Note: the PDK is modified. The flow below ran on IHP SG13G2 with a modified .lib file, in which the cells' delays, pin capacitances and power were randomly rescaled. The results are therefore not those of the original IHP SG13G2. The other PDK files (.lef, .gds, wire RC) are unchanged.

===== config.mk =====
export PLATFORM = ihp-sg13g2
export DESIGN_NAME = fetch_queue
export DESIGN_NICKNAME = d
export VERILOG_FILES = /design/src/rtl/fetch_queue.sv
export SDC_FILE = /design/constraint.sdc
export NUM_CORES = 1
export LEC_CHECK = 0
export ABC_AREA = 1
export ABC_CLOCK_PERIOD_IN_PS = 1700
export BUFFER_PORTS_ARGS = -buffer_cell sg13g2_buf_2
export CORE_ASPECT_RATIO = 0.75
export CORE_UTILIZATION = 40
export CTS_CLUSTER_SIZE = 4
export DETAILED_ROUTE_END_ITERATION = 10
export HOLD_SLACK_MARGIN = 0.02
export LIB_FILES = /design/modified/sg13g2_stdcell_typ_1p20V_25C.lib
export PLACE_DENSITY = 0.64
export SLEW_MARGIN = 15
export SYNTH_ARGS = -nofsm -noshare
export SYNTH_HDL_FRONTEND = slang
export SYNTH_SLANG_ARGS = --single-unit

===== constraint.sdc =====
create_clock -name clk -period 1.7 [get_ports clk]
set_input_delay 0.17 -clock clk [delete_from_list [all_inputs] [get_ports clk]]
set_output_delay 0.17 -clock clk [all_outputs]
set_load 0.05 [all_outputs]

===== src/rtl/fetch_queue.sv =====
// ---------------------------------------------------------------------------
// fetch_queue
//
// Instruction prefetch unit. Keeps up to DEPTH instructions buffered ahead of
// the core, fetched sequentially from paged program memory over the shared
// req/cack/ready/busy memory handshake. One memory request is outstanding at
// most. A core redirect flushes the queue and retargets fetch. Data from a
// request that was already in flight at the time of the redirect is dropped
// when it returns.
//
// Parameters
//   ADDR_W   program word-address width
//   PAGE_W   program page width (memory address is PAGE_W+ADDR_W bits)
//   INSTR_W  instruction width
//   DEPTH    queue entries (power of two, >= 2)
//
// Ports
//   clk          clock
//   rst          synchronous active-high reset
//   redirect     flush queue, restart fetch at redir_page:redir_addr
//   redir_addr   new fetch word address
//   redir_page   new fetch page
//   instr_valid  queue head valid
//   instr_ready  core consumes the head this cycle
//   instr_out    head instruction
//   instr_addr   word address of the head instruction
//   mem_req      fetch request to the memory arbiter
//   mem_addr     {page, fetch_pc} of the current request
//   mem_busy     arbiter busy; no new request may start
//   mem_cack     request accepted (1-cycle pulse)
//   mem_ready    read data valid (1-cycle pulse)
//   mem_data     read data
//   queue_count  number of occupied queue entries
// ---------------------------------------------------------------------------
module fetch_queue #(
    parameter int ADDR_W  = 16,
    parameter int PAGE_W  = 8,
    parameter int INSTR_W = 32,
    parameter int DEPTH   = 4
) (
    input  logic                      clk,
    input  logic                      rst,
    input  logic                      redirect,
    input  logic [ADDR_W-1:0]         redir_addr,
    input  logic [PAGE_W-1:0]         redir_page,
    output logic                      instr_valid,
    input  logic                      instr_ready,
    output logic [INSTR_W-1:0]        instr_out,
    output logic [ADDR_W-1:0]         instr_addr,
    output logic                      mem_req,
    output logic [PAGE_W+ADDR_W-1:0]  mem_addr,
    input  logic                      mem_busy,
    input  logic                      mem_cack,
    input  logic                      mem_ready,
    input  logic [INSTR_W-1:0]        mem_data,
    output logic [$clog2(DEPTH):0]    queue_count
);

    localparam int PTR_W = $clog2(DEPTH);
    localparam int CNT_W = PTR_W + 1;
    localparam int MEM_W = PAGE_W + ADDR_W;

    localparam logic [CNT_W-1:0] FULL_COUNT = CNT_W'(DEPTH);

    // Fetch handshake states.
    localparam logic [1:0] S_IDLE = 2'd0;
    localparam logic [1:0] S_REQ  = 2'd1;
    localparam logic [1:0] S_WAIT = 2'd2;

    // ------------------------------------------------------------------
    // Fetch state
    // ------------------------------------------------------------------
    logic [1:0]        r_state;
    logic [1:0]        w_state_nxt;
    logic [ADDR_W-1:0] r_fetch_pc;
    logic [PAGE_W-1:0] r_page;
    logic              r_discard;
    logic [MEM_W-1:0]  r_req_addr;

    // ------------------------------------------------------------------
    // Queue state
    // ------------------------------------------------------------------
    logic [INSTR_W-1:0] r_q_instr [DEPTH];
    logic [ADDR_W-1:0]  r_q_addr  [DEPTH];
    logic [PTR_W-1:0]   r_wr_ptr;
    logic [PTR_W-1:0]   r_rd_ptr;
    logic [CNT_W-1:0]   r_count;

    // ------------------------------------------------------------------
    // Control decode
    // ------------------------------------------------------------------
    logic             w_in_flight;
    logic             w_issue;
    logic             w_return;
    logic             w_push;
    logic             w_pop;
    logic [MEM_W-1:0] w_issue_addr;

    // A request is outstanding from the moment it is presented until its data
    // returns; a redirect in that window must drop the returning word.
    assign w_in_flight = (r_state == S_REQ) || (r_state == S_WAIT);

    // Space is reserved at issue time: with a single outstanding request and
    // count < DEPTH here, the eventual push can never overflow the queue.
    assign w_issue = (r_state == S_IDLE) && !mem_busy && (r_count < FULL_COUNT);

    assign w_return = (r_state == S_WAIT) && mem_ready;

    // Redirect has priority over both push and pop in the same cycle.
    assign w_push = w_return && !r_discard && !redirect;
    assign w_pop  = instr_valid && instr_ready && !redirect;

    // A redirect arriving in the issuing cycle must already steer the request
    // that is being launched, since fetch_pc only updates at the same edge.
    assign w_issue_addr = redirect ? {redir_page, redir_addr} : {r_page, r_fetch_pc};

    // ------------------------------------------------------------------
    // Handshake FSM: IDLE -> REQ -> WAIT -> IDLE
    // ------------------------------------------------------------------
    always_comb begin
        // NOTE: default assignment first so no path through the case leaves
        // w_state_nxt unassigned, which would otherwise infer a latch.
        w_state_nxt = r_state;
        case (r_state)
            S_IDLE:  if (w_issue)   w_state_nxt = S_REQ;
            S_REQ:   if (mem_cack)  w_state_nxt = S_WAIT;
            S_WAIT:  if (mem_ready) w_state_nxt = S_IDLE;
            default: w_state_nxt = S_IDLE;
        endcase
    end

    always_ff @(posedge clk) begin
        // NOTE: state registers use non-blocking assignments so every
        // register samples pre-edge values regardless of statement order.
        if (rst) begin
            r_state    <= S_IDLE;
            r_fetch_pc <= '0;
            r_page     <= '0;
            r_discard  <= 1'b0;
            r_req_addr <= '0;
        end else begin
            r_state <= w_state_nxt;

            // The request address is captured once at issue and held until
            // cack, so a redirect during REQ never disturbs mem_addr.
            if (w_issue) begin
                r_req_addr <= w_issue_addr;
            end

            // fetch_pc wraps within the page; the page never advances on its own.
            if (redirect) begin
                r_fetch_pc <= redir_addr;
                r_page     <= redir_page;
            end else if (w_return && !r_discard) begin
                r_fetch_pc <= r_fetch_pc + 1'b1;
            end

            // A return always consumes the discard flag. A redirect that lands
            // on the same edge as the return already drops that return via
            // w_push, so it must not mark the next request for discard.
            if (w_return) begin
                r_discard <= 1'b0;
            end else if (redirect && w_in_flight) begin
                r_discard <= 1'b1;
            end
        end
    end

    // ------------------------------------------------------------------
    // Queue pointers and occupancy
    // ------------------------------------------------------------------
    always_ff @(posedge clk) begin
        if (rst) begin
            r_wr_ptr <= '0;
            r_rd_ptr <= '0;
            r_count  <= '0;
        end else if (redirect) begin
            r_wr_ptr <= '0;
            r_rd_ptr <= '0;
            r_count  <= '0;
        end else begin
            if (w_push) begin
                r_wr_ptr <= r_wr_ptr + 1'b1;
            end
            if (w_pop) begin
                r_rd_ptr <= r_rd_ptr + 1'b1;
            end
            case ({w_push, w_pop})
                2'b10:   r_count <= r_count + 1'b1;
                2'b01:   r_count <= r_count - 1'b1;
                default: r_count <= r_count;
            endcase
        end
    end

    // ------------------------------------------------------------------
    // Queue storage
    // ------------------------------------------------------------------
    // NOTE: the storage array has no reset; an entry is only ever read while
    // r_count says it holds pushed data, so its power-up contents are unused.
    always_ff @(posedge clk) begin
        if (w_push) begin
            r_q_instr[r_wr_ptr] <= mem_data;
            r_q_addr[r_wr_ptr]  <= r_fetch_pc;
        end
    end

    // ------------------------------------------------------------------
    // Outputs
    // ------------------------------------------------------------------
    // The head is read straight from registered storage, so a word pushed
    // into an empty queue appears on instr_out the cycle after mem_ready.
    assign instr_valid = (r_count != '0);
    assign instr_out   = r_q_instr[r_rd_ptr];
    assign instr_addr  = r_q_addr[r_rd_ptr];
    assign queue_count = r_count;

    assign mem_req  = (r_state == S_REQ);
    assign mem_addr = r_req_addr;

endmodule


===== ihp-sg13g2_excerpts/config.mk =====
# From ihp-sg13g2/config.mk (excerpt)
# The design's config.mk overrides what is set with ?=.
export DONT_USE_CELLS += \
sg13g2_lgcp_1 \
sg13g2_sighold \
sg13g2_slgcp_1 \
sg13g2_dfrbp_2
export CORE_MARGIN ?= 17.5
export PLACE_DENSITY ?= 0.65
export MIN_ROUTING_LAYER    ?= Metal2
export MAX_ROUTING_LAYER    ?= Metal5

===== ihp-sg13g2_excerpts/tech.lef =====
# From ihp-sg13g2/lef/sg13g2_tech.lef (excerpt)
LAYER Metal1
  TYPE ROUTING ;
  DIRECTION HORIZONTAL ;
  PITCH 0.42 ;
  WIDTH 0.16 ;
END Metal1
LAYER Metal2
  TYPE ROUTING ;
  DIRECTION VERTICAL ;
  PITCH 0.48 ;
  WIDTH 0.20 ;
END Metal2
LAYER Metal3
  TYPE ROUTING ;
  DIRECTION HORIZONTAL ;
  PITCH 0.42 ;
  WIDTH 0.20 ;
END Metal3
LAYER Metal4
  TYPE ROUTING ;
  DIRECTION VERTICAL ;
  PITCH 0.48 ;
  WIDTH 0.20 ;
END Metal4
LAYER Metal5
  TYPE ROUTING ;
  DIRECTION HORIZONTAL ;
  PITCH 0.42 ;
  WIDTH 0.20 ;
END Metal5
# From ihp-sg13g2/lef/sg13g2_stdcell.lef (excerpt)
SITE CoreSite
  CLASS CORE ;
  SIZE 0.48 BY 3.78 ;
END CoreSite

===== ihp-sg13g2_excerpts/setRC.tcl =====
# From ihp-sg13g2/setRC.tcl (excerpt)
# Resistance in kohm and capacitance in pF, per um of wire. Final timing uses extracted values instead.
set_layer_rc -layer Metal2 -resistance 2.53519E-03 -capacitance 1.69121E-04
set_layer_rc -layer Metal3 -resistance 1.54329E-03 -capacitance 1.82832E-04
set_layer_rc -layer Metal4 -resistance 6.31424E-04 -capacitance 1.66454E-04
set_layer_rc -layer Metal5 -resistance 6.84051E-04 -capacitance 8.57431E-05
set_wire_rc -signal -resistance 2.07259E-03 -capacitance 1.73072E-04
set_wire_rc -clock -resistance 2.48603E-03 -capacitance 1.44812E-04

===== ihp-sg13g2_excerpts/modified/cells.lib =====
/* Modified .lib (not the original IHP SG13G2 values) */
/* Excerpt of the modified library that the flow read. Cells: for some kinds of gate, the type with
   the most instances after synthesis. Some cells of the worst setup path after synthesis are
   included. Some of that path's arcs have their delay table, with only the index points near the
   path's slews and loads. Of an arc's conditions, only those that set its delay on the path are
   kept. Further tables are examples, with their first few index points only. Other cells,
   attributes and tables are omitted. */
/* /design/modified/sg13g2_stdcell_typ_1p20V_25C.lib (modified) */
library (sg13g2_stdcell_typ_1p20V_25C) {
  delay_model : table_lookup;
  capacitive_load_unit (1,pf);
  leakage_power_unit : "1pW";
  time_unit : "1ns";
  voltage_unit : "1V";
  nom_voltage : 1.2;
  power_lut_template (POWER_7x7ds1) {
    variable_1 : input_transition_time;
    variable_2 : total_output_net_capacitance;
  }
  lu_table_template (TIMING_DELAY_7x7ds1) {
    variable_1 : input_net_transition;
    variable_2 : total_output_net_capacitance;
  }
  power_lut_template (passive_POWER_7x1ds1) {
    variable_1 : input_transition_time;
  }
  cell (sg13g2_a21oi_1) {
    area : 9.072;
    cell_leakage_power : 170.571;
    pin (Y) {
      direction : "output";
      function : "!((A1*A2)+B1)";
      max_capacitance : 0.3;
      timing () {
        related_pin : "A1";
        timing_sense : negative_unate;
        timing_type : combinational;
        cell_rise (TIMING_DELAY_7x7ds1) {
          index_1 ("0.0186, 0.0966, 0.174");
          index_2 ("0.001, 0.0234");
          values ( \
            "0.0483175, 0.184064", \
            "0.0748272, 0.217497", \
            "0.0893387, 0.245606" \
          );
        }
      }
    }
    pin (A1) {
      direction : "input";
      capacitance : 0.00367698;
    }
    pin (A2) {
      direction : "input";
      capacitance : 0.00372038;
    }
    pin (B1) {
      direction : "input";
      capacitance : 0.00351151;
    }
  }
  cell (sg13g2_and2_1) {
    area : 9.072;
    cell_leakage_power : 144.491;
    pin (X) {
      direction : "output";
      function : "(A*B)";
      max_capacitance : 0.3;
      timing () {
        related_pin : "A";
        timing_sense : positive_unate;
        timing_type : combinational;
        cell_fall (TIMING_DELAY_7x7ds1) {
          index_1 ("0.0186, 0.0966");
          index_2 ("0.001, 0.0234, 0.039");
          values ( \
            "0.0569443, 0.113421, 0.148694", \
            "0.0908369, 0.148721, 0.184137" \
          );
        }
      }
    }
    pin (A) {
      direction : "input";
      capacitance : 0.00294937;
    }
    pin (B) {
      direction : "input";
      capacitance : 0.0029419;
    }
  }
  cell (sg13g2_buf_1) {
    area : 7.2576;
    cell_leakage_power : 115.833;
    pin (X) {
      direction : "output";
      function : "A";
      max_capacitance : 0.3;
      timing () {
        related_pin : "A";
        timing_sense : positive_unate;
        timing_type : combinational;
        cell_rise (TIMING_DELAY_7x7ds1) {
          index_1 ("0.0186, 0.0966");
          index_2 ("0.001, 0.0234");
          values ( \
            "0.0695813, 0.161441", \
            "0.116164, 0.208919" \
          );
        }
      }
    }
    pin (A) {
      direction : "input";
      capacitance : 0.0027387;
    }
  }
  cell (sg13g2_dfrbpq_1) {
    area : 48.9888;
    cell_leakage_power : 449.254;
    pin (Q) {
      direction : "output";
      function : "IQ";
      max_capacitance : 0.3;
      timing () {
        related_pin : "CLK";
        timing_sense : non_unate;
        timing_type : rising_edge;
        cell_rise (TIMING_DELAY_7x7ds1) {
          index_1 ("0.0186, 0.0966");
          index_2 ("0.0648, 0.108");
          values ( \
            "0.468071, 0.634235", \
            "0.520758, 0.687031" \
          );
        }
      }
    }
    pin (CLK) {
      direction : "input";
      capacitance : 0.00290816;
      internal_power () {
        rise_power (passive_POWER_7x1ds1) {
          index_1 ("0.0186, 0.0966");
          values ( \
            "0.0082851, 0.00799537" \
          );
        }
      }
    }
    pin (D) {
      direction : "input";
      capacitance : 0.0014906;
    }
    pin (RESET_B) {
      direction : "input";
      capacitance : 0.00534099;
    }
    ff (IQ,IQN) {
      clear : "RESET_B'";
      clocked_on : "CLK";
      next_state : "D";
    }
  }
  cell (sg13g2_inv_1) {
    area : 5.4432;
    cell_leakage_power : 58.593;
    pin (Y) {
      direction : "output";
      function : "!(A)";
      max_capacitance : 0.3;
      timing () {
        related_pin : "A";
        timing_sense : negative_unate;
        timing_type : combinational;
        cell_rise (TIMING_DELAY_7x7ds1) {
          index_1 ("0.0186, 0.0966");
          index_2 ("0.001, 0.0234, 0.039");
          values ( \
            "0.0269398, 0.111215, 0.167859", \
            "0.0521818, 0.166866, 0.225768" \
          );
        }
      }
    }
    pin (A) {
      direction : "input";
      capacitance : 0.00309685;
    }
  }
  cell (sg13g2_mux2_1) {
    area : 18.144;
    cell_leakage_power : 349.801;
    pin (X) {
      direction : "output";
      function : "(!S*A0)+(S*A1)";
      max_capacitance : 0.3;
      timing () {
        related_pin : "A0";
        timing_sense : positive_unate;
        timing_type : combinational;
        cell_rise (TIMING_DELAY_7x7ds1) {
          index_1 ("0.0186, 0.0966");
          index_2 ("0.001, 0.0234, 0.039");
          values ( \
            "0.143083, 0.270982, 0.351376", \
            "0.207401, 0.335903, 0.416471" \
          );
        }
      }
    }
    pin (A0) {
      direction : "input";
      capacitance : 0.00336447;
    }
    pin (A1) {
      direction : "input";
      capacitance : 0.00349038;
    }
    pin (S) {
      direction : "input";
      capacitance : 0.00611088;
    }
  }
  cell (sg13g2_nand2_1) {
    area : 7.2576;
    cell_leakage_power : 137.305;
    pin (Y) {
      direction : "output";
      function : "!(A*B)";
      max_capacitance : 0.3;
      timing () {
        related_pin : "A";
        timing_sense : negative_unate;
        timing_type : combinational;
        cell_rise (TIMING_DELAY_7x7ds1) {
          index_1 ("0.0966, 0.174, 0.3294");
          index_2 ("0.0234, 0.039, 0.0648");
          values ( \
            "0.152825, 0.205663, 0.290404", \
            "0.192703, 0.251852, 0.339802", \
            "0.254508, 0.328768, 0.431184" \
          );
        }
        cell_fall (TIMING_DELAY_7x7ds1) {
          index_1 ("0.174, 0.3294, 0.6408");
          index_2 ("0.001, 0.0234");
          values ( \
            "0.0776118, 0.237414", \
            "0.0983341, 0.303443", \
            "0.127721, 0.400875" \
          );
        }
      }
      internal_power () {
        related_pin : "B";
        rise_power (POWER_7x7ds1) {
          index_1 ("0.0186, 0.0966, 0.174");
          index_2 ("0.001, 0.0234");
          values ( \
            "0.00161125, 0.00173311", \
            "0.00148524, 0.00162067", \
            "0.00158133, 0.00156973" \
          );
        }
      }
    }
    pin (A) {
      direction : "input";
      capacitance : 0.00366513;
    }
    pin (B) {
      direction : "input";
      capacitance : 0.00378221;
    }
  }
  cell (sg13g2_nor2_1) {
    area : 7.2576;
    cell_leakage_power : 87.0697;
    pin (Y) {
      direction : "output";
      function : "!(A+B)";
      max_capacitance : 0.3;
      timing () {
        related_pin : "A";
        timing_sense : negative_unate;
        timing_type : combinational;
        cell_fall (TIMING_DELAY_7x7ds1) {
          index_1 ("0.3294, 0.6408, 1.263");
          index_2 ("0.001, 0.0234");
          values ( \
            "0.124835, 0.305352", \
            "0.164053, 0.41844", \
            "0.214021, 0.576246" \
          );
        }
      }
      timing () {
        related_pin : "B";
        timing_sense : negative_unate;
        timing_type : combinational;
        cell_rise (TIMING_DELAY_7x7ds1) {
          index_1 ("0.0966, 0.174");
          index_2 ("0.001, 0.0234, 0.039");
          values ( \
            "0.0839784, 0.292591, 0.422469", \
            "0.101771, 0.340487, 0.472218" \
          );
        }
      }
    }
    pin (A) {
      direction : "input";
      capacitance : 0.00413532;
    }
    pin (B) {
      direction : "input";
      capacitance : 0.00396992;
    }
  }
  cell (sg13g2_o21ai_1) {
    area : 9.072;
    cell_leakage_power : 207.69;
    pin (Y) {
      direction : "output";
      function : "!((A1+A2)*B1)";
      max_capacitance : 0.3;
      timing () {
        related_pin : "B1";
        timing_sense : negative_unate;
        timing_type : combinational;
        when : "(!A1 * A2)";
        cell_rise (TIMING_DELAY_7x7ds1) {
          index_1 ("0.0186, 0.0966, 0.174");
          index_2 ("0.001, 0.0234, 0.039");
          values ( \
            "0.0269976, 0.106979, 0.160836", \
            "0.0514918, 0.151674, 0.206701", \
            "0.0643877, 0.188953, 0.248489" \
          );
        }
      }
      internal_power () {
        related_pin : "B1";
        rise_power (POWER_7x7ds1) {
          index_1 ("0.0186, 0.0966");
          index_2 ("0.001, 0.0234, 0.039");
          values ( \
            "0.00138091, 0.00179967, 0.00179346", \
            "0.00125586, 0.00160722, 0.00163899" \
          );
        }
      }
    }
    pin (A1) {
      direction : "input";
      capacitance : 0.00485503;
    }
    pin (A2) {
      direction : "input";
      capacitance : 0.00481046;
    }
    pin (B1) {
      direction : "input";
      capacitance : 0.00462187;
    }
  }
  cell (sg13g2_or2_1) {
    area : 9.072;
    cell_leakage_power : 118.342;
    pin (X) {
      direction : "output";
      function : "(A+B)";
      max_capacitance : 0.3;
      timing () {
        related_pin : "A";
        timing_sense : positive_unate;
        timing_type : combinational;
        cell_rise (TIMING_DELAY_7x7ds1) {
          index_1 ("0.0186, 0.0966, 0.174");
          index_2 ("0.001, 0.0234, 0.039");
          values ( \
            "0.0766587, 0.166384, 0.225453", \
            "0.127201, 0.217638, 0.276779", \
            "0.159796, 0.251415, 0.3105" \
          );
        }
      }
    }
    pin (A) {
      direction : "input";
      capacitance : 0.00338219;
    }
    pin (B) {
      direction : "input";
      capacitance : 0.00314705;
    }
  }
  cell (sg13g2_tiehi) {
    area : 7.2576;
    cell_leakage_power : 78.3892;
    pin (L_HI) {
      direction : "output";
      function : "1";
    }
  }
  cell (sg13g2_xnor2_1) {
    area : 14.5152;
    cell_leakage_power : 249.302;
    pin (Y) {
      direction : "output";
      function : "!(A^B)";
      max_capacitance : 0.3;
      timing () {
        related_pin : "A";
        timing_sense : non_unate;
        timing_type : combinational;
        cell_rise (TIMING_DELAY_7x7ds1) {
          index_1 ("0.0186, 0.0966, 0.174");
          index_2 ("0.001, 0.0234, 0.039");
          values ( \
            "0.0565719, 0.193872, 0.287401", \
            "0.0852153, 0.227326, 0.321234", \
            "0.103009, 0.256222, 0.350941" \
          );
        }
      }
    }
    pin (A) {
      direction : "input";
      capacitance : 0.00573423;
    }
    pin (B) {
      direction : "input";
      capacitance : 0.00519008;
    }
  }
}

# results with the modified .lib
# [Word-level counts from Yosys, hierarchy flattened]
# Memory sizes are Yosys's and may differ from the RTL's. A register that Yosys moved wholly into a read port is not among the register bits.
# Index checks and enable logic that the tools add are counted.
# W data, S select, Z words.
[op_classes] add_sub_neg=5 order_cmp=1 n_eq_ne=7 mux=14 n_reduce_logical=19
[op_table] operator="$mux W16" count=2
[op_table] operator="$mux W24" count=1
[op_table] operator="$add A16 B1 Y16 const B" count=1
[op_table] operator="$mux W2" count=7
[op_table] operator="$logic_and A1 B1 Y1" count=8
[op_table] operator="$pmux W2 S3" count=1
[op_table] operator="$pmux W3 S2" count=1
[op_table] operator="$add A2 B1 Y2 const B" count=2
[op_table] operator="$eq A2 B1 Y1 const B" count=2
[op_table] operator="$eq A2 B2 Y1 const B" count=2
[op_table] operator="$ne A2 B2 Y1 const B" count=2
[op_table] operator="$reduce_bool A2 Y1" count=2
[op_table] operator="$reduce_or A2 Y1" count=2
[op_table] operator="$add A3 B1 Y3 const B" count=1
[op_table] operator="$logic_not A1 Y1" count=3
[op_table] operator="$lt A3 B3 Y1 const B" count=1
[op_table] operator="$reduce_and A3 Y1" count=1
[op_table] operator="$reduce_bool A3 Y1" count=1
[op_table] operator="$sub A3 B1 Y3 const B" count=1
[op_table] operator="$logic_not A2 Y1" count=1
[op_table] operator="$mux W1" count=2
[op_table] operator="$ne A2 B1 Y1 const B" count=1
[op_table] operator="$logic_or A1 B1 Y1" count=1
[totals] regBits=58 mem_bits_rw=192 inputBits=63 output_inout_bits=77 word_cells=56 mem_count=2
[memory_table] memory="r_q_instr" depth=4 width=32 read_ports=1 rd_ports_with_merged_regs=1 wr=1 line="83" text="logic [INSTR_W-1:0] r_q_instr [DEPTH];"
[memory_table] memory="r_q_addr" depth=4 width=16 read_ports=1 rd_ports_with_merged_regs=1 wr=1 line="84" text="logic [ADDR_W-1:0] r_q_addr [DEPTH];"

# [Depth between registers and ports, before layout]
[logic_depth] word_depth=6 mapped_depth=12 mapped_depth_nobuf=10

# [Least setup slack after synthesis]
# Ideal clock, no wire load.
[synth_timing] path_kind="register to register" from="register r_count[0], in the netlist queue_count[0]" to="register r_count[2], in the netlist queue_count[2]" setup_ps=203 arrival_ps=1833 required_time_ps=1497 slack_ps=-335 path_stages_with_launch=10 path_buffers=0 synth_period_minus_slack_ps=2035 cell_sequence="dfrbpq_1 -> nor2_1 -> nand2_1 -> nand2_1 -> nor2_1 -> nand2_1 -> o21ai_1 -> o21ai_1 -> and2_1 -> nor3_1"
[synth_between] elab_chain_cells=5 word_cells_on_any_way=9 cone_classes="add/sub: 2; eq/ne: 2; mux: 1; reduce/logical: 4"
[synth_lines] element="start, declared" line="87" text="logic [CNT_W-1:0] r_count;"
[synth_lines] element="start signal, assigned" line="189" text="2'b10: r_count <= r_count + 1'b1;"
[synth_lines] element="start signal, assigned" line="190" text="2'b01: r_count <= r_count - 1'b1;"
[synth_lines] element="start signal, assigned" line="191" text="default: r_count <= r_count;"
[synth_lines] element="$reduce_bool A3 Y1 *" line="213" text="assign instr_valid = (r_count != '0);"
[synth_lines] element="net instr_valid" line="46" text="output logic instr_valid,"
[synth_lines] element="$logic_and A1 B1 Y1 * (2 in series)" line="111" text="assign w_pop = instr_valid && instr_ready && !redirect;"
[synth_lines] element="$eq A2 B1 Y1 / $eq A2 B2 Y1 (equally long branches)" line="188" text="case ({w_push, w_pop})"
[synth_lines] element="$pmux W3 S2 / $reduce_bool A2 Y1 (equally long branches)"
# The timed path passes the listed nets; every way through them passes the cells marked *.
# A chain may end at the register's enable or synchronous reset.

# [Use of the excerpt's cells after synthesis]
[synth_cells_by_type] cell="nand2_1" count=327 total_area_um2=2373.2
[synth_cells_by_type] cell="dfrbpq_1" count=252 total_area_um2=12345.2
[synth_cells_by_type] cell="o21ai_1" count=246 total_area_um2=2231.7
[synth_cells_by_type] cell="a21oi_1" count=150 total_area_um2=1360.8
[synth_cells_by_type] cell="inv_1" count=79 total_area_um2=430.0
[synth_cells_by_type] cell="buf_1" count=48 total_area_um2=348.4
[synth_cells_by_type] cell="nor2_1" count=19 total_area_um2=137.9
[synth_cells_by_type] cell="and2_1" count=12 total_area_um2=108.9
[synth_cells_by_type] cell="mux2_1" count=8 total_area_um2=145.2
[synth_cells_by_type] cell="xnor2_1" count=1 total_area_um2=14.5
[synth_cells_by_type] cell="or2_1" count=1 total_area_um2=9.1
[synth_cells_by_type] cell="tiehi" count=1 total_area_um2=7.3
[synth_cells_by_type] cell="other types (18)" count=144 total_area_um2=1759.8
[synth_cells_by_type] cell="total" count=1288 total_area_um2=21271.9

# [Worst setup path after synthesis, arc by arc]
# Ideal clock, no wire load.
[synth_launch] path_kind="register to register" launch_clk_at_ns=0.0000
[synth_path_arcs] cell="dfrbpq_1" pins="CLK to Q" edges="rise to rise" input_slew_ns=0.0000 load_cap_pF=0.0670 arc_delay_ns=0.4638
[synth_path_arcs] cell="nor2_1" pins="A to Y" edges="rise to fall" input_slew_ns=0.3859 load_cap_pF=0.0083 arc_delay_ns=0.1954
[synth_path_arcs] cell="nand2_1" pins="A to Y" edges="fall to rise" input_slew_ns=0.1419 load_cap_pF=0.0537 arc_delay_ns=0.2821
[synth_path_arcs] cell="nand2_1" pins="A to Y" edges="rise to fall" input_slew_ns=0.2770 load_cap_pF=0.0115 arc_delay_ns=0.1801
[synth_path_arcs] cell="nor2_1" pins="B to Y" edges="fall to rise" input_slew_ns=0.1407 load_cap_pF=0.0107 arc_delay_ns=0.1923
[synth_path_arcs] cell="nand2_1" pins="A to Y" edges="rise to fall" input_slew_ns=0.1769 load_cap_pF=0.0120 arc_delay_ns=0.1571
[synth_path_arcs] cell="o21ai_1" pins="B1 to Y" edges="fall to rise" input_slew_ns=0.1233 load_cap_pF=0.0048 arc_delay_ns=0.0741
[synth_path_arcs] cell="o21ai_1" pins="B1 to Y" edges="rise to fall" input_slew_ns=0.0960 load_cap_pF=0.0068 arc_delay_ns=0.0830
[synth_path_arcs] cell="and2_1" pins="A to X" edges="fall to fall" input_slew_ns=0.0802 load_cap_pF=0.0041 arc_delay_ns=0.0918
[synth_path_arcs] cell="nor3_1" pins="B to Y" edges="fall to rise" input_slew_ns=0.0275 load_cap_pF=0.0015 arc_delay_ns=0.1130
[synth_capture] arrival_ns=1.8326 required_time_ns=1.4973 slack_ns=-0.3353

# results with the modified .lib
==> tab_implementation.tex <==
\begin{tabular}{lr}
\hline
Metric & Value \\
\hline
\multicolumn{2}{l}{\textbf{Global routing}} \\
Wire length of the first global-routing pass & 76,200 um \\
Maximum number of pins on one net before global-route repair & 17 \\
Most utilized layer in the global route result & Metal2 \\
Via count of the first global-routing pass & 11,293 \\
GRT Metal4 Usage & 0.121\% \\
Metal2 GRT Util & 22.4\% \\
Metal3 layer usage reported by global route & 14.5\% \\
GRT overflow & 0 \\
Overall Global Routing Usage & 9.07\% \\
Number of antenna violations at the first check in global routing & 0 \\
\multicolumn{2}{l}{\textbf{Power and ir drop}} \\
Pwr Density & 447 mW/mm\^{}2 \\
Sequential Power Share & 39.9\% \\
Net Switching & 0.00407 W \\
Leakage power summed over all cells & 1770 nW \\
Relative contribution of the clock network to total power & 49.3\% \\
Combinational power share & 10.9\% \\
Switch share & 25.0\% \\
Cell-internal power & 0.0122 W \\
Tot Pwr & 0.0163 W \\
Maximum resistive drop on vdd & 14,700 uV \\
\multicolumn{2}{l}{\textbf{Floorplan}} \\
Vertical die dimension & 235 um \\
Effective utilization at floorplan & 40.7\% \\
Die outline area & 0.0707 sq mm \\
X dimension of the die & 301 um \\
Top-Level Pins & 140 \\
Core Rows & 52 \\
Tapcell Cnt & 0 \\
Core outline area & 0.0523 sq mm \\
\multicolumn{2}{l}{\textbf{Min path}} \\
Endpoint, Worst Hold & mem\_addr[0]\$\_SDFFE\_PP0P\_ \\
Hold path cells & 5 \\
Min-delay worst type & input pin to flop \\
Launch point of the worst hold path & mem\_busy \\
\multicolumn{2}{l}{\textbf{Run status}} \\
Violations in the final reports & fanout limit, setup timing \\
Run status & complete, but fails checks \\
\multicolumn{2}{l}{\textbf{Finish}} \\
Commonest non-fill, non-tap cells in the layout & tiehi (252), o21ai\_1 (246), dfrbpq\_1 (242) \\
Leading cell type in the layout, fill and taps excluded & tiehi \\
Number of nets in the layout & 2,065 \\
Share of final-layout standard cells stronger than drive strength 1 & 33.5\% \\
Final cell area excluding filler cells & 0.0364 sq mm \\
Antenna fix cells & 0 \\
Utilization after layout & 69.7\% \\
Area growth from synthesis to final layout & 71.2\% \\
\multicolumn{2}{l}{\textbf{Yosys}} \\
Mean area per synthesized cell & 16.5 sq um \\
Ys Warns & 1 \\
Synth top area share & 58.0\% \\
Area contributors post-synth & dfrbpq\_1 (58\%), nand2\_1 (11\%), o21ai\_1 (10\%), a21oi\_1 (6.4\%), a22oi\_1 (2.7\%) \\
Sequential fraction of the synthesis area & 58.0\% \\
Cell count after synthesis & 1,288 \\
Post-synthesis cell type count & 30 \\
Cell type with the largest total area after synthesis & dfrbpq\_1 \\
Register bit count reported by yosys & 252 \\
Post-Syn Area & 0.0213 sq mm \\
\multicolumn{2}{l}{\textbf{Timing}} \\
RSZ-0062 raised after global routing & true \\
Final worst slack & -0.438 ns \\
Worst Max-Slew Pin Slew & 0.393 ns \\
Maximum operating frequency & 468 MHz \\
Number of max-fanout violations in the final report & 1 \\
Worst max-slew margin expressed relative to the limit & 84.3\% \\
Count of final setup violators & 256 \\
Share of the cycle needed by the critical path after routing & 126\% \\
Hold violation total from the final report & 0 \\
Post-Route Skew & 0.0177 ns \\
Clock period minus final worst setup slack & 2.14 ns \\
Pins Over Slew Limit & 0 \\
\multicolumn{2}{l}{\textbf{Setup path}} \\
Endpoint of the worst register-to-register path & r\_q\_instr[1][17]\$\_DFFE\_PP\_ \\
Setup crit end kind & primary output \\
Critical Path AT & 1.97 ns \\
Cell depth of the worst flop-to-flop path & 12 \\
Startpoint kind of the worst setup timing path & flop \\
Worst Path Required & 1.53 ns \\
Start of the worst register-to-register path & r\_state[0]\$\_SDFFE\_PP0P\_ \\
Minimum setup slack among reg-to-reg paths & -0.34 ns \\
Critical Setup Path Class & flop to primary output \\
Maximum fanout along the worst path & 4 \\
\multicolumn{2}{l}{\textbf{Drt}} \\
Antenna viol nets, final & 0 \\
Post-route DRC violation count & 0 \\
Via count & 10,913 \\
Count of routing violations after the opening detailed-route iteration & 545 \\
Vias per std cell & 5.44 \\
Detailed Routing Iterations Pass 1 & 4 \\
Routed WL per cell & 25.4 um \\
Total wire length after detailed routing & 51,000 um \\
\multicolumn{2}{l}{\textbf{Run}} \\
Max Cap Violations & 0 \\
\multicolumn{2}{l}{\textbf{CTS}} \\
Maximum root-to-sink buffer count & 3 \\
Library cell used as clock root buffer & buf\_8 \\
H-tree levels & 4 \\
CTS clock-pin slew for the worst setup and hold paths & 0.03 ns \\
Clock tree sinks & 252 \\
CTS tree & built \\
Source-to-sink clock delay at the later pin of the worst-skew pair & 0.64 ns \\
Number of buffers created by CTS & 80 \\
\multicolumn{2}{l}{\textbf{Placement}} \\
Routability cong. & 0.492 \\
Setup Slack @ Placement & -0.414 ns \\
Cell area after placement & 0.0258 sq mm \\
DP HPWL & 33,100 um \\
Port buffer count & 139 \\
\hline
\end{tabular}
==> worst max-delay path, cell delays in order, from the launching register on <==
cell,delay (ns)
dfrbpq_2,0.29
buf_8,0.15
buf_2,0.19
buf_8,0.16
a21oi_1,0.09
a22oi_1,0.23
buf_8,0.22
==> flip-flops by register name, summed over array words and instances, names as in the netlist, named ones only <==
signal and flops:
r_fetch_pc 16, r_page 8, queue_count 3, r_q_instr 128, r_state 2, r_wr_ptr 2, r_q_addr 64, mem_addr 24
r_discard 1, r_rd_ptr 2
==> power groups by stage <==
| stage | Combinational, W | Sequential, W | Clock (W) |
|---|---|---|---|
| 6_report | 0.00177 | 0.00650 | 0.00802 |
| 2_1_floorplan | 0.000868 | 0.00657 | 0 |
| 3_3_place_gp | 0.00135 | 0.00651 | 0 |
| 3_5_place_dp | 0.00136 | 0.00652 | 0 |
| 4_1_cts | 0.00171 | 0.00648 | 0.00805 |
| 5_1_grt | 0.00190 | 0.00652 | 0.00835 |
==> cells in the mapped netlist <==
library cell  number
nand3b_1           1
and3_1             1
inv_1             79
nor2_2             3
a21oi_1          150
nand4_1            6
nor3_1             7
o21ai_1          246
inv_2              1
nor2_1            19
nor2b_2            1
xnor2_1            1
a22oi_1           52
tiehi              1
nand2_2            1
mux2_1             8
buf_8             20
inv_4              2
xor2_1             1
nor2b_1            3
buf_1             48
nand2b_1           6
nand2_1          327
or2_1              1
nor4_1             1
dfrbpq_1         252
nand3_1           11
and2_1            12
buf_4              6
buf_2             21
==> layer usage <==
metal / wire length [um] / up-vias / part of all wire, %
Metal5: 2 / - / 0.0039
Metal4: 1320 / 2 / 2.6
Metal3: 21600 / 224 / 42
Metal2: 28100 / 4952 / 55
Metal1: - / 5735 / -
==> metrics by stage <==
stage,instances,hold WS (ns),TNS (ns)
global route,2006,0.0456,-95.61
floorplan,1539,0.313,-22.67
CTS,1996,0.0808,-53.19
global placement,1798,0.381,-26.63
finish,2006,0.113,-65.67
detailed placement,1802,0.386,-34.86
==> layout make-up <==
| cell class | instances | area, sq um |
|---|---|---|
| clock buffer | 86 | 3690 |
| inverter | 82 | 519 |
| tie | 252 | 1830 |
| multi-input combinational | 858 | 8300 |
| sequential | 252 | 12400 |
| timing repair buffer | 476 | 9720 |
| fill | 2143 | 15800 |
==> logic make-up after synthesis <==
family / after synthesis / share of synthesized area (%)
AO/OA/AOI/OAI: 448 / 19.5
XOR/XNOR: 2 / 0.136
buffers and inverters: 177 / 7.32
flip-flops: 252 / 58.0
multiplexers: 8 / 0.682
other: 1 / 0.0341
AND/OR/NAND/NOR: 400 / 14.3
==> how the worst max path moves through the flow <==
stage / cells after the start / start / slack [ns] / endpoint
floorplan: 11 / r_state[0]$_SDFFE_PP0P_ / -0.15 / r_q_addr[0][7]$_DFFE_PP_
CTS: 7 / flop / -0.43 / instr_addr[13]
global route: 7 / flop / -0.57 / instr_out[31]
finish: 6 / flop / -0.44 / instr_addr[3]
detailed placement: 10 / r_state[0]$_SDFFE_PP0P_ / -0.41 / r_q_instr[2][12]$_DFFE_PP_
global placement: 10 / r_state[0]$_SDFFE_PP0P_ / -0.19 / r_q_instr[0][27]$_DFFE_PP_
==> what timing repair did <==
item,in CTS,in global routing
resized for setup,533,155
endpoints found under the setup margin,260,290
setup buffers,53,31
hold endpoints to repair,180,0
hold buffers,62,0
pin swaps,28,39
(Power assumes the default switching activity.)
